## src/rtl/mul_seq_pkg.sv

```systemverilog
// Shared definitions for the sequential 16x16 multiplier slice.
// Provides the controller state type, datapath widths, step encodings and
// the carry-save helpers used by the 8x8 Dadda cores.
package mul_seq_pkg;

  typedef enum logic [1:0] {IDLE, MUL, DONE} mul_seq_state_t;

  localparam int unsigned OP_W   = 16;
  localparam int unsigned HALF_W = 8;
  localparam int unsigned PROD_W = 32;
  localparam int unsigned CORE_W = 2 * HALF_W;

  // Byte-pair selected on each step: bit 0 picks a's high byte, bit 1 b's.
  localparam logic [1:0] STEP_LL = 2'd0;
  localparam logic [1:0] STEP_HL = 2'd1;
  localparam logic [1:0] STEP_LH = 2'd2;
  localparam logic [1:0] STEP_HH = 2'd3;

  typedef struct packed {
    logic [CORE_W-1:0] s;
    logic [CORE_W-1:0] c;
  } csa_t;

  // 3:2 carry-save row; carry is pre-shifted into its column weight.
  function automatic csa_t csa3(input logic [CORE_W-1:0] x,
                                input logic [CORE_W-1:0] y,
                                input logic [CORE_W-1:0] z);
    csa_t r;
    r.s = x ^ y ^ z;
    r.c = ((x & y) | (x & z) | (y & z)) << 1;
    return r;
  endfunction

  // 4:2 compressor built from two chained 3:2 rows.
  function automatic csa_t csa42(input logic [CORE_W-1:0] w,
                                 input logic [CORE_W-1:0] x,
                                 input logic [CORE_W-1:0] y,
                                 input logic [CORE_W-1:0] z);
    csa_t t;
    t = csa3(w, x, y);
    return csa3(t.s, t.c, z);
  endfunction

endpackage

```

## src/rtl/dadda_mul16_seq_core.sv

```systemverilog
// 8x8 unsigned combinational multiplier cores.
//   x, y : 8-bit operands
//   p    : 16-bit product
// dadda_8x8_compressed reduces the eight partial-product rows along the
// Dadda height sequence 8-6-4-3-2 with 3:2 rows; dadda_8x8_compressed_ld
// uses a shallower 4:2 compressor tree. Both end in one carry-propagate add.
// Rows are truncated to 16 bits: the true product fits, so dropped carries
// out of bit 15 cancel in modular arithmetic.
module dadda_8x8_compressed
  import mul_seq_pkg::*;
(
  input  logic [HALF_W-1:0] x,
  input  logic [HALF_W-1:0] y,
  output logic [CORE_W-1:0] p
);

  logic [CORE_W-1:0] pp [HALF_W];
  csa_t l1a, l1b, l2a, l2b, l3, l4;

  for (genvar i = 0; i < HALF_W; i++) begin : g_pp
    assign pp[i] = y[i] ? (CORE_W'(x) << i) : '0;
  end

  assign l1a = csa3(pp[0], pp[1], pp[2]);
  assign l1b = csa3(pp[3], pp[4], pp[5]);
  assign l2a = csa3(l1a.s, l1a.c, l1b.s);
  assign l2b = csa3(l1b.c, pp[6], pp[7]);
  assign l3  = csa3(l2a.s, l2a.c, l2b.s);
  assign l4  = csa3(l3.s, l3.c, l2b.c);
  assign p   = l4.s + l4.c;

endmodule

module dadda_8x8_compressed_ld
  import mul_seq_pkg::*;
(
  input  logic [HALF_W-1:0] x,
  input  logic [HALF_W-1:0] y,
  output logic [CORE_W-1:0] p
);

  logic [CORE_W-1:0] pp [HALF_W];
  csa_t l1a, l1b, l2;

  for (genvar i = 0; i < HALF_W; i++) begin : g_pp
    assign pp[i] = y[i] ? (CORE_W'(x) << i) : '0;
  end

  assign l1a = csa42(pp[0], pp[1], pp[2], pp[3]);
  assign l1b = csa42(pp[4], pp[5], pp[6], pp[7]);
  assign l2  = csa42(l1a.s, l1a.c, l1b.s, l1b.c);
  assign p   = l2.s + l2.c;

endmodule

```

## src/rtl/dadda_mul16_seq.sv

```systemverilog
// Sequential 16x16 unsigned multiplier around one shared 8x8 Dadda core.
//   clk, rst           : clock, synchronous active-high reset
//   in_valid/in_ready  : operand handshake (a, b captured on accept)
//   out_valid/out_ready: product handshake
//   p                  : 32-bit product, held after the handshake
// Four byte-pair products are shift-accumulated on the cycles after accept.
module dadda_mul16_seq
  import mul_seq_pkg::*;
#(
  parameter bit USE_LD = 1'b0
) (
  input  logic              clk,
  input  logic              rst,
  input  logic              in_valid,
  output logic              in_ready,
  input  logic [OP_W-1:0]   a,
  input  logic [OP_W-1:0]   b,
  output logic              out_valid,
  input  logic              out_ready,
  output logic [PROD_W-1:0] p
);

  mul_seq_state_t    state;
  logic [1:0]        step;
  logic [OP_W-1:0]   a_r, b_r;
  logic [PROD_W-1:0] acc, p_r;
  logic [HALF_W-1:0] core_x, core_y;
  logic [CORE_W-1:0] core_p;
  logic [PROD_W-1:0] addend, acc_sum;

  if (USE_LD) begin : g_core_ld
    dadda_8x8_compressed_ld u_core (.x(core_x), .y(core_y), .p(core_p));
  end else begin : g_core
    dadda_8x8_compressed u_core (.x(core_x), .y(core_y), .p(core_p));
  end

  always_comb begin
    core_x = step[0] ? a_r[OP_W-1:HALF_W] : a_r[HALF_W-1:0];
    core_y = step[1] ? b_r[OP_W-1:HALF_W] : b_r[HALF_W-1:0];
    case (step)
      STEP_LL: addend = {16'b0, core_p};
      STEP_HL,
      STEP_LH: addend = {8'b0, core_p, 8'b0};
      default: addend = {core_p, 16'b0};
    endcase
    acc_sum = (step == STEP_LL) ? addend : acc + addend;
  end

  always_ff @(posedge clk) begin
    if (rst) begin
      state <= IDLE;
      step  <= STEP_LL;
      acc   <= '0;
      p_r   <= '0;
      a_r   <= '0;
      b_r   <= '0;
    end else begin
      case (state)
        IDLE: if (in_valid) begin
          a_r   <= a;
          b_r   <= b;
          acc   <= '0;
          step  <= STEP_LL;
          state <= MUL;
        end
        MUL: begin
          acc  <= acc_sum;
          step <= step + 2'd1;
          // p is a separate register so it keeps its value while the next
          // operation clears and rebuilds acc.
          if (step == STEP_HH) begin
            p_r   <= acc_sum;
            state <= DONE;
          end
        end
        DONE: if (out_ready) state <= IDLE;
        default: state <= IDLE;
      endcase
    end
  end

  assign in_ready  = (state == IDLE) && !rst;
  assign out_valid = (state == DONE);
  assign p         = p_r;

endmodule

```

## config.mk

```make
export PLATFORM = asap7
export DESIGN_NAME = dadda_mul16_seq
export DESIGN_NICKNAME = d
export VERILOG_FILES = /design/src/rtl/mul_seq_pkg.sv /design/src/rtl/dadda_mul16_seq_core.sv /design/src/rtl/dadda_mul16_seq.sv
export SDC_FILE = /design/constraint.sdc
export NUM_CORES = 1
export LEC_CHECK = 0
export BUFFER_PORTS_ARGS = -buffer_cell BUFx2_ASAP7_75t_R
export CORE_ASPECT_RATIO = 1.2
export CORE_MARGIN = 1
export CORE_UTILIZATION = 37
export CORNER = WC
export DETAILED_ROUTE_END_ITERATION = 16
export PLACE_DENSITY = 0.54
export SLEW_MARGIN = 25
export SYNTH_ARGS = -nofsm -noshare
export SYNTH_HDL_FRONTEND = slang
export SYNTH_SLANG_ARGS = --single-unit
```

## constraint.sdc

```tcl
# times in ps, capacitances in fF
create_clock -name clk -period 2210 [get_ports clk]
set_input_delay 0 -clock clk [delete_from_list [all_inputs] [get_ports clk]]
set_output_delay 0 -clock clk [all_outputs]
set_load 3 [all_outputs]
```

==> summary.md, run 1 <==
| Metric | Value |
|---|---|
| Core region area | `around 350 um2` |
| Worst path required time | `2295 ps` |
| Worst-skew pair later-pin latency | `103 ps` |
| Initial DRC count | `257` |
| CTS H-tree depth | `3` |
| Cell with the most instances on the worst path | `FAx1_ASAP7_75t_R` |
| GRT Residual Overflow | `0` |
| Total of cells resized after clock tree synthesis | `0` |
| I/O pin cnt | `70` |
| Tightest hold margin | `a little over 10 ps` |
| Xor and xnor fraction of the mapped netlist area | `9.79%` |
| DRC Markers | `0` |
| Pin count of the biggest net entering global routing | `65` |
| CP Buf/Inv Count | `5` |
| Most frequent cells in the layout | `190 x BUFx2_ASAP7_75t_R, 100 x DFFHQNx1_ASAP7_75t_R, 90 x INVx1_ASAP7_75t_R` |
| Max capacitance violation total | `0` |
| Final Hold Vio Count | `0` |
| Leading post-synthesis cells by cell area | `DFFHQNx1_ASAP7_75t_R 22%, BUFx2_ASAP7_75t_R 6.3%, XNOR2x2_ASAP7_75t_R 6.2%` |
| Total setup violations reported at the end of the flow | `0` |
| Global-route wire length before repair | `4600 um` |
| YS warnings | `1` |
| Total wire length after detailed routing | `2960 um` |
| Startpoint kind of the worst setup timing path | `flop` |
| Portion of the clock cycle consumed by the worst path in the final layout | `80.8%` |
| Die area | `about 430 um2` |
| Flop and latch count out of synthesis | `100` |
| Minimum setup slack among reg-to-reg paths | `425 ps` |
| Average footprint of a synthesized cell | `around 0.12 um2` |
| Routed vias | `9,453` |
| Compound-gate portion of the synthesized area | `about a quarter` |
| Transition time at the pin with the least slew margin | `223 ps` |
| GR M2 Demand/Resource | `17.5%` |
| Main combinational cell family by area after synthesis | `simple AND/OR/NAND/NOR gates` |
| Overall routing resource usage | `8.44%` |
| Register area share after synthesis | `22.5%` |
| Final min period | `about 1800 ps` |
| Cells after synthesis | `approximately 1,100` |
| Synth top area share | `22.5%` |
| Input/output buffers | `69` |
| Routed vias/inst | `7.15` |
| Leakage dissipation | `~1.8 uW` |
| Post-Syn Nets | `1,149` |
| Area leader, netlist | `DFFHQNx1_ASAP7_75t_R` |
| Most frequent standard cell in the layout excluding fill and tap cells | `BUFx2_ASAP7_75t_R` |
| Die X | `around 19 um` |
| Post-Route Setup TNS | `0 ps` |
| Routability congestion estimate from global placement | `0.621` |
| Antenna violation net count after detailed routing | `0` |
| Run status | `finished, final reports clean` |
| Via count of the first global-routing pass | `8,814` |
| Detail-routed net length per standard cell | `2.24 um` |
| GRT M4 Usage | `~1.6%` |
| Data arrival, critical path | `approximately 1900 ps` |
| Floorplan row count | `75` |
| Clock transition at the registers of the reported paths | `47 ps` |
| Fraction of the mapped netlist area in simple logic gates | `between 20% and 30%` |
| Class of the tightest hold or removal check | `input pin to flop` |
| Share of synthesized cell area in full adder, half adder and majority cells | `8.29%` |
| Worst clock skew | `7.93 ps` |
| Share of final-layout standard cells stronger than drive strength 1 | `49.2%` |
| M3 demand-to-capacity share in global routing | `19.8%` |
| Buffers from clock root to sink, at most | `2` |
| Total inserted antenna cells | `0` |
| Family of cells with the greatest summed delay on the critical path | `adder cells` |
| Die H | `22.5 um` |
| TritonCTS Buffers | `9` |
| Critical path class | `flop to flop` |
| Placed wire-length estimate after detailed placement | `around 2300 um` |
| Cell with the largest stage delay on the worst path | `FAx1_ASAP7_75t_R` |
| Clock tree from TritonCTS | `built` |
| Pre-Repair DR Iteration Count | `3` |
| Setup repair after global routing missed its margin | `false` |
| Effective utilization at floorplan | `about 38%` |
| Slowest stage delay, CP | `between 150 and 200 ps` |
| Max-slew headroom | `30.2%` |
| Final Net Count | `1,241` |
| Post-synth design cell area | `approximately 130 um2` |
| Most used routing layer | `M3` |
| FMAX | `0.560 GHz` |
| Number of sinks driven by the clock tree | `100` |
| Worst supply voltage drop on vdd | `466 uV` |
| Critical path capture point type | `flop` |
| Clock tree root driver cell | `BUFx4_ASAP7_75t_R` |
| Area Overhead vs Synth | `9.99%` |
| Crit Path Max Fanout | `23` |
| Power density over cell area | `1030 nW/um2` |
| Pins Over Slew Limit | `0` |
| Synth cell types | `41` |
worst reg2reg max path, stage by stage (launching register included):
cell and delay (ps):
DFFHQNx1_ASAP7_75t_R 81, BUFx2_ASAP7_75t_R 74, INVx1_ASAP7_75t_R 112, AO21x1_ASAP7_75t_R 110, NOR2x1_ASAP7_75t_R 64, FAx1_ASAP7_75t_R 117, FAx1_ASAP7_75t_R 122, FAx1_ASAP7_75t_R 154
OR3x1_ASAP7_75t_R 68, INVx1_ASAP7_75t_R 21, FAx1_ASAP7_75t_R 26, INVx1_ASAP7_75t_R 36, FAx1_ASAP7_75t_R 51, MAJx2_ASAP7_75t_R 59, MAJx2_ASAP7_75t_R 47, AO221x1_ASAP7_75t_R 59
XNOR2x2_ASAP7_75t_R 64, OA22x2_ASAP7_75t_R 49, XNOR2x2_ASAP7_75t_R 68, OR2x2_ASAP7_75t_R 41, OR5x1_ASAP7_75t_R 90, OA211x2_ASAP7_75t_R 65, OA211x2_ASAP7_75t_R 55, XNOR2x1_ASAP7_75t_R 38
OR3x1_ASAP7_75t_R 50, AOI21x1_ASAP7_75t_R 20, BUFx2_ASAP7_75t_R 29
Yosys cell counts (all sizes together):
cell    count
OA22        8
INV        92
AO21       53
OR5         4
OA31        4
XNOR2      52
AOI221      4
AOI22       4
FA         36
OA21       48
DFFHQN    100
AND2       65
AOI21      14
AND5        1
AND3       17
OA211      67
OR2        61
OR3        46
AO22        2
AO221       8
NOR3        5
AO33        4
NAND3       2
MAJ        26
AND4        7
OAI21      12
BUF       116
AO31        1
AO32        8
NOR2       60
OAI22      23
AOI211      7
XOR2       27
OR4         7
AO211       2
NAND2      84
report_power, final:
| part | leakage (uW) | switching (uW) | internal (uW) |
|---|---|---|---|
| combinational | 1.53 | 37.5 | 33.6 |
| clock | 0.0364 | 16.0 | 11.9 |
| sequential | 0.262 | 1.98 | 44.5 |
| total | 1.83 | 55.4 | 90.0 |
timing repair:
action | in CTS | in global routing
hold endpoints to repair | 46 | 0
setup buffers | 0 | 0
hold buffers | 106 | 0
state kept, by name, summed over array words and instances, names as in the netlist:
signal / flops
step: 2
a_r: 16
acc: 32
b_r: 16
p: 32
state: 2
layout make-up:
type                       instances  area, um2
clock buffer                      11       1.56
clock inverter                     4      0.860
fill                            1797        203
inverter                          92       4.05
multi-input combinational        769       87.9
sequential                       100       29.2
tap                              150       4.37
timing repair buffer             197       14.8
path summary, 6_finish.rpt:
path | from | to | depth (start not counted)
max | step[1] | p[31] | 26
max reg2reg | step[1] | p[31] | 26
min | in_valid | state[0] | 6
min reg2reg | acc[31] | acc[31] | 1
kinds of logic (layout without fill, tap and decap cells):
family          count (synthesis)  count (layout)
simple gates                  359             359
compound gates                269             269
buf+inv                       208             304
flops                         100             100
xor+xnor                       79              79
fa+ha+maj                      62              62
per-stage QoR:
| step | cells | setup WS [ps] | cell area, um2 | util (%) | power [uW] |
|---|---|---|---|---|---|
| floorplan | 1077 | 605 | 130 | - | 110 |
| global placement | 1190 | 485 | 131 | 38.0 | 117 |
| detailed placement | 1198 | 464 | 132 | 38.2 | 118 |
| CTS | 1319 | 431 | 142 | 41.1 | 148 |
| global route | 1323 | 346 | 143 | 41.3 | 153 |
| finish | 1323 | 425 | 143 | 41.3 | 147 |
routing by layer:
metal	share of wire [%]	wire length [um]
M2	38	1130
M4	4.0	119
M5	1.4	41
M7	0	0
M6	0	0
M3	56	1670
No activity file was read; power rests on OpenSTA's default activity.
==> inputs of run 2 (changes only) <==
==> constraint.sdc (replaced) <==
# times in ps, capacitances in fF
create_clock -name clk -period 1700 [get_ports clk]
set_input_delay 0 -clock clk [delete_from_list [all_inputs] [get_ports clk]]
set_output_delay 0 -clock clk [all_outputs]
set_load 3 [all_outputs]
==> run 2 against run 1 <==
Net effect:
- combinational power is 27% higher
- power is 27% higher
- via count is 1.5% lower
- first-iteration DRC count is 19% lower
- largest cell class unchanged
==> summary.md, run 2 (same netlist as run 1, synthesis figures left out) <==
| Metric | Value |
|---|---|
| Minimum setup slack among reg-to-reg paths | `63 ps (was 425 ps)` |
| Startpoint kind of the worst setup timing path | `flop (unchanged)` |
| Routability congestion estimate from global placement | `0.599 (was 0.621)` |
| Utilization after layout | `41.1% (was 41.3%)` |
| Initial DRC count | `209 (was 257)` |
| GRT Residual Overflow | `0 (unchanged)` |
| Share of final-layout standard cells stronger than drive strength 1 | `49.0% (was 49.2%)` |
| TritonCTS Buffers | `9 (unchanged)` |
| Cell with the most instances on the worst path | `FAx1_ASAP7_75t_R (unchanged)` |
| Filler cell count in the final layout | `1,788 (was 1,797)` |
| Clock tree from TritonCTS | `built (unchanged)` |
| Clock transition at the registers of the reported paths | `50 ps (was 47 ps)` |
| I/O pin cnt | `70 (unchanged)` |
| Input/output buffers | `69 (unchanged)` |
| Detail-routed net length per standard cell | `2.25 um (was 2.24 um)` |
| Critical path class | `flop to flop (unchanged)` |
| Routed vias/inst | `7.06 (was 7.15)` |
| Final std cell area, no fill | `142 um2 (was 143 um2)` |
| Worst-skew pair later-pin latency | `103 ps (about the same)` |
| Total setup violations reported at the end of the flow | `0 (unchanged)` |
| Overall routing resource usage | `8.41% (was 8.44%)` |
| Class of the tightest hold or removal check | `input pin to flop (unchanged)` |
| Post-Place Setup Slack | `52.7 ps (was 464 ps)` |
| Antenna violation net count after detailed routing | `0 (unchanged)` |
| Most frequent cells in the layout | `187 x BUFx2_ASAP7_75t_R, 100 x DFFHQNx1_ASAP7_75t_R, 90 x INVx1_ASAP7_75t_R (was 190 x BUFx2_ASAP7_75t_R, 100 x DFFHQNx1_ASAP7_75t_R, 90 x INVx1_ASAP7_75t_R)` |
| Total inserted antenna cells | `0 (unchanged)` |
| Die X | `19.1 um (unchanged)` |
| FMAX | `0.611 GHz (was 0.560 GHz)` |
| M3 demand-to-capacity share in global routing | `19.5% (was 19.8%)` |
| Max-slew headroom | `32.1% (was 30.2%)` |
| Final min period | `1637 ps (was 1785 ps)` |
| Critical path capture point type | `flop (unchanged)` |
| Tightest hold margin | `7.99 ps (was 10.1 ps)` |
| Pin count of the biggest net entering global routing | `46 (was 65)` |
| Global-route wire length before repair | `4590 um (was 4600 um)` |
| Core region area | `346 um2 (unchanged)` |
| Placed wire-length estimate after detailed placement | `2370 um (was 2330 um)` |
| Die H | `22.5 um (unchanged)` |
| Via count of the first global-routing pass | `8,769 (was 8,814)` |
| Final Hold Vio Count | `0 (unchanged)` |
| Worst supply voltage drop on vdd | `443 uV (was 466 uV)` |
| Pre-Repair DR Iteration Count | `6 (was 3)` |
| Worst clock skew | `9.46 ps (was 7.93 ps)` |
| Slowest stage delay, CP | `148 ps (was 154 ps)` |
| Number of setup buffers added after CTS | `0 (unchanged)` |
| Minimum setup slack in the final design | `62.9 ps (was 425 ps)` |
| Buffers from clock root to sink, at most | `2 (unchanged)` |
| Total of cells resized after clock tree synthesis | `0 (unchanged)` |
| Data arrival, critical path | `1714 ps (was 1869 ps)` |
| Worst path required time | `1777 ps (was 2295 ps)` |
| Most frequent standard cell in the layout excluding fill and tap cells | `BUFx2_ASAP7_75t_R (unchanged)` |
| CTS H-tree depth | `3 (unchanged)` |
| Final Net Count | `1,236 (was 1,241)` |
| Post-Route Setup TNS | `0 ps (unchanged)` |
| Routed vias | `9,315 (was 9,453)` |
| Power density over cell area | `1320 nW/um2 (was 1030 nW/um2)` |
| Cell with the largest stage delay on the worst path | `FAx1_ASAP7_75t_R (unchanged)` |
| Effective utilization at floorplan | `37.6% (unchanged)` |
| GRT M4 Usage | `1.59% (was 1.63%)` |
| Post-place instance area | `132 um2 (about the same)` |
| GR M2 Demand/Resource | `17.7% (was 17.5%)` |
| Clock tree root driver cell | `BUFx4_ASAP7_75t_R (unchanged)` |
| Portion of the clock cycle consumed by the worst path in the final layout | `96.3% (was 80.8%)` |
| DRC Markers | `0 (unchanged)` |
| Die area | `430 um2 (unchanged)` |
| Max capacitance violation total | `0 (unchanged)` |
| Total wire length after detailed routing | `2970 um (was 2960 um)` |
| Most used routing layer | `M3 (unchanged)` |
| Pins Over Slew Limit | `0 (unchanged)` |
| List of cells traversed by the critical path | `INVx1, AO21x1, NOR2x1, FAx1, FAx1, FAx1, OR3x1, INVx1, FAx1, INVx1, FAx1, MAJx2, MAJx2, AO221x1, XNOR2x2, OA22x2, XNOR2x2, OR2x2, OR5x1, OA211x2, OA211x2, XNOR2x1, OR3x1, AOI21x1` |
| Setup repair after global routing missed its margin | `false (unchanged)` |
| Leakage dissipation | `1.80 uW (was 1.83 uW)` |
| Number of sinks driven by the clock tree | `100 (unchanged)` |
| Transition time at the pin with the least slew margin | `217 ps (was 223 ps)` |
| Area Overhead vs Synth | `9.39% (was 9.99%)` |
| Crit Path Max Fanout | `9 (was 23)` |
| Floorplan row count | `75 (unchanged)` |
| Run status | `finished, final reports clean (unchanged)` |
## run 2: changes by cell type in the layout (fill, tap and decap cells not counted), moves of 2 or more
cell | before | now
CKINVDCx8_ASAP7_75t_R | 0 | 2
BUFx10_ASAP7_75t_R | 2 | 0
BUFx2_ASAP7_75t_R | 190 | 187
BUFx3_ASAP7_75t_R | 0 | 3
BUFx6f_ASAP7_75t_R | 3 | 0
## run 2: worst max-delay path: cells and delay by family, from the launching register on
family          cells  cell delay (ps)
compound gates      6              340
xor+xnor            3              169
flops               1              116
buf+inv             3              118
simple gates        5              310
fa+ha+maj           7              555
## run 2: per-stage QoR
stage,instances,power [uW]
floorplan,1077,143
CTS,1319,188
global placement,1193,152
detailed placement,1200,152
global route,1319,194
finish,1319,187
## run 2: where the power goes
part           internal, uW  switching (uW)  total (uW)
Clock                  10.9            22.5        33.4
Sequential             57.8            2.74        60.8
Combinational          43.1            48.1        92.6
Total                   112            73.3         187
## run 2: timing repair
action,CTS,global route
hold buffers,103,0
endpoints found under the hold margin,36,0
setup endpoints to repair,0,3
## run 2: path summary, 6_finish.rpt
| kind | cells past startpoint | end | start |
|---|---|---|---|
| worst max-delay path | 24 | p[31] | step[1] |
| worst min-delay path | 6 | state[0] | in_valid |
| worst max register to register | 24 | p[31] | step[1] |
| worst min register to register | 1 | acc[31] | acc[31] |
## run 2: area by class of cell
cell class | instances | area [um2] | area share (%)
well taps | 150 | 4.37 | 3.08
flip-flops and latches | 100 | 29.2 | 20.5
multi-input cells | 769 | 87.9 | 61.9
inverters | 92 | 4.05 | 2.86
clock buffers | 10 | 1.04 | 0.729
clock inverters | 6 | 1.33 | 0.935
repair buffers | 192 | 14.1 | 9.95
## run 2: metal layers
metal / routed length [um] / up-vias
M3: 1660 / 347
M1: - / 3706
M5: 47 / 2
M2: 1120 / 5208
M6: 0 / 2
M7: 0 / -
M4: 141 / 50
==> inputs of run 3 (changes only) <==
--- a/config.mk
+++ b/config.mk
@@ -11,7 +11,6 @@
 export CORE_UTILIZATION = 37
 export CORNER = WC
 export DETAILED_ROUTE_END_ITERATION = 16
-export PLACE_DENSITY = 0.54
 export SLEW_MARGIN = 25
 export SYNTH_ARGS = -nofsm -noshare
 export SYNTH_HDL_FRONTEND = slang
==> run 3 against run 2 <==
Net effect:
- clock skew fell by 0.070 ps
- setup slack got worse by 2.1 ps
- via count grew 1.1%
- critical path depth up 1
- first-iteration DRC count is 11% higher
- worst hold slack got worse by 5.6 ps
- die area unchanged
- sequential share of layout area about the same
- largest power group unchanged
==> summary.md, run 3 (same netlist as run 1, synthesis figures left out) <==
| Metric | Value |
|---|---|
| Run status | `finished, final reports clean (unchanged)` |
| Worst hold path endpoint | `acc[25] (was state[0])` |
| Core region area | `346 um2 (unchanged)` |
| Share of final-layout standard cells stronger than drive strength 1 | `49.1% (was 49.0%)` |
| Hold depth | `5 (was 6)` |
| Die area | `430 um2 (unchanged)` |
| Via count of the first global-routing pass | `8,838 (was 8,769)` |
| RR Endpoint | `p[31] (unchanged)` |
| Filler cell count in the final layout | `1,741 (was 1,788)` |
| Final std cell area, no fill | `142 um2 (about the same)` |
| Class of the tightest hold or removal check | `input pin to flop (unchanged)` |
| Pre-Repair DR Iteration Count | `4 (was 6)` |
| Portion of the clock cycle consumed by the worst path in the final layout | `96.4% (was 96.3%)` |
| CTS H-tree depth | `3 (unchanged)` |
| Critical register-to-register path startpoint | `step[1] (unchanged)` |
| Clock transition at the registers of the reported paths | `51 ps (was 50 ps)` |
| Critical path class | `flop to flop (unchanged)` |
| Worst supply voltage drop on vdd | `542 uV (was 443 uV)` |
| Final Hold Vio Count | `0 (unchanged)` |
| Global-route wire length before repair | `4440 um (was 4590 um)` |
| Area Overhead vs Synth | `9.57% (was 9.39%)` |
| Count of placed standard cells in the final layout, fillers left out | `1,322 (was 1,319)` |
| Total of cells resized after clock tree synthesis | `0 (unchanged)` |
| Number of cell instances on the worst register-to-register path | `25 (was 24)` |
| Worst path required time | `1779 ps (was 1777 ps)` |
| Power density over cell area | `1320 nW/um2 (about the same)` |
| Detail-routed net length per standard cell | `2.16 um (was 2.25 um)` |
| Effective utilization at floorplan | `37.6% (unchanged)` |
| Data arrival, critical path | `1718 ps (was 1714 ps)` |
| Minimum setup slack in the final design | `60.8 ps (was 62.9 ps)` |
| Final Net Count | `1,239 (was 1,236)` |
| Overall routing resource usage | `8.04% (was 8.41%)` |
| Routability congestion estimate from global placement | `0.615 (was 0.599)` |
| Leakage dissipation | `1.81 uW (was 1.80 uW)` |
| Post-place instance area | `132 um2 (about the same)` |
| Utilization after layout | `41.2% (was 41.1%)` |
| Initial DRC count | `233 (was 209)` |
| Routed vias/inst | `7.12 (was 7.06)` |
| Most frequent standard cell in the layout excluding fill and tap cells | `BUFx2_ASAP7_75t_R (unchanged)` |
| Placed cell count | `1,199 (was 1,200)` |
| Routed vias | `9,414 (was 9,315)` |
| Die X | `19.1 um (unchanged)` |
| Clock tree root driver cell | `BUFx4_ASAP7_75t_R (unchanged)` |
| Total inserted antenna cells | `0 (unchanged)` |
| Most frequent cells in the layout | `188 x BUFx2_ASAP7_75t_R, 100 x DFFHQNx1_ASAP7_75t_R, 90 x INVx1_ASAP7_75t_R (was 187 x BUFx2_ASAP7_75t_R, 100 x DFFHQNx1_ASAP7_75t_R, 90 x INVx1_ASAP7_75t_R)` |
| Die H | `22.5 um (unchanged)` |
| Critical path capture point type | `flop (unchanged)` |
| Final min period | `1639 ps (was 1637 ps)` |
| Floorplan row count | `75 (unchanged)` |
| Pin count of the biggest net entering global routing | `65 (was 46)` |
| Routed M4 length | `163 um (was 141 um)` |
| Total wire length after detailed routing | `2860 um (was 2970 um)` |
| Hold wc startpoint | `rst (was in_valid)` |
| Crit Path Max Fanout | `22 (was 9)` |
| GRT Residual Overflow | `0 (unchanged)` |
| Worst-skew pair later-pin latency | `103 ps (about the same)` |
| Max-slew headroom | `29.9% (was 32.1%)` |
| DRC Markers | `0 (unchanged)` |
| Minimum setup slack among reg-to-reg paths | `61 ps (was 63 ps)` |
| Number of sinks driven by the clock tree | `100 (unchanged)` |
| Total setup violations reported at the end of the flow | `0 (unchanged)` |
| M3 routed wirelength | `1570 um (was 1660 um)` |
| FMAX | `0.610 GHz (was 0.611 GHz)` |
| Max capacitance violation total | `0 (unchanged)` |
| Buffers from clock root to sink, at most | `2 (unchanged)` |
| TritonCTS Buffers | `9 (unchanged)` |
| Post-Place Setup Slack | `23.1 ps (was 52.7 ps)` |
| Transition time at the pin with the least slew margin | `224 ps (was 217 ps)` |
| Placed wire-length estimate after detailed placement | `2210 um (was 2370 um)` |
| Clock tree from TritonCTS | `built (unchanged)` |
| Input/output buffers | `69 (unchanged)` |
| Antenna violation net count after detailed routing | `0 (unchanged)` |
| Worst clock skew | `9.39 ps (was 9.46 ps)` |
| I/O pin cnt | `70 (unchanged)` |
| Pins Over Slew Limit | `0 (unchanged)` |
| Startpoint kind of the worst setup timing path | `flop (unchanged)` |
| M2 wire length | `1090 um (was 1120 um)` |
[run 3: cell types whose count changed in the layout (fill, tap and decap cells not counted), sizes merged]
cell | previous run | this run
INV | 95 | 96
BUF | 202 | 205
CKINVDC | 3 | 2
[run 3: worst max-delay path by stage]
stage | from | endpoint | slack [ps] | cells past startpoint
after floorplan | step[1] | p[24] | 95 | 29
after global placement | step[1] | p[31] | 51 | 25
after global routing | step[1] | p[31] | -0.6 | 25
after CTS | step[1] | p[31] | 16 | 25
after detailed placement | step[1] | p[31] | 23 | 25
final | step[1] | p[31] | 61 | 25
[run 3: what timing repair did]
action | in CTS | in global routing
hold buffers | 104 | 0
endpoints found under the hold margin | 49 | 0
endpoints found under the setup margin | 0 | 16
setup buffers | 0 | 1
[run 3: metrics by stage]
| stage | TNS [ps] | total power [uW] | hold WS (ps) |
|---|---|---|---|
| 5_1_grt | -0.591 | 195 | 2.25 |
| 4_1_cts | 0 | 188 | 0.798 |
| 2_1_floorplan | 0 | 143 | 17.9 |
| 6_report | 0 | 188 | 2.40 |
| 3_5_place_dp | 0 | 152 | 43.4 |
| 3_3_place_gp | 0 | 151 | 42.5 |
[run 3: critical path, cell delays in order, from the launching register on]
cell	delay (ps)
DFFHQNx1_ASAP7_75t_R	89
BUFx2_ASAP7_75t_R	81
AND2x2_ASAP7_75t_R	52
AO21x1_ASAP7_75t_R	69
NOR2x1_ASAP7_75t_R	60
FAx1_ASAP7_75t_R	115
FAx1_ASAP7_75t_R	117
FAx1_ASAP7_75t_R	125
OR3x1_ASAP7_75t_R	63
INVx1_ASAP7_75t_R	21
FAx1_ASAP7_75t_R	27
INVx1_ASAP7_75t_R	37
FAx1_ASAP7_75t_R	51
MAJx2_ASAP7_75t_R	59
MAJx2_ASAP7_75t_R	47
AO221x1_ASAP7_75t_R	60
XNOR2x2_ASAP7_75t_R	63
OA22x2_ASAP7_75t_R	48
XNOR2x2_ASAP7_75t_R	68
OR2x2_ASAP7_75t_R	41
OR5x1_ASAP7_75t_R	90
OA211x2_ASAP7_75t_R	66
OA211x2_ASAP7_75t_R	56
XNOR2x1_ASAP7_75t_R	37
OR3x1_ASAP7_75t_R	49
AOI21x1_ASAP7_75t_R	18
[run 3: report_power, final]
| group | switching [uW] | internal [uW] |
|---|---|---|
| sequential | 2.68 | 57.8 |
| clock | 22.5 | 12.0 |
| combinational | 47.6 | 43.4 |
[run 3: per-layer routing]
| metal | share of wire, % | track usage (%) | up-vias |
|---|---|---|---|
| M7 | 0 | 0 | - |
| M6 | 0 | 0 | 0 |
| M5 | 1.5 | 1.37 | 0 |
| M4 | 5.7 | 1.86 | 44 |
| M3 | 55 | 18.6 | 350 |
| M2 | 38 | 16.7 | 5311 |
| M1 | - | - | 3709 |
[run 3: final cells by class]
type | count | area, um2 | share of cell area (%)
Sequential cell | 100 | 29.2 | 20.5
Clock buffer | 10 | 1.12 | 0.789
Timing Repair Buffer | 195 | 14.5 | 10.2
Clock inverter | 6 | 1.11 | 0.779
Tap cell | 150 | 4.37 | 3.08
Multi-Input combinational cell | 769 | 87.9 | 61.8
Inverter | 92 | 4.05 | 2.85
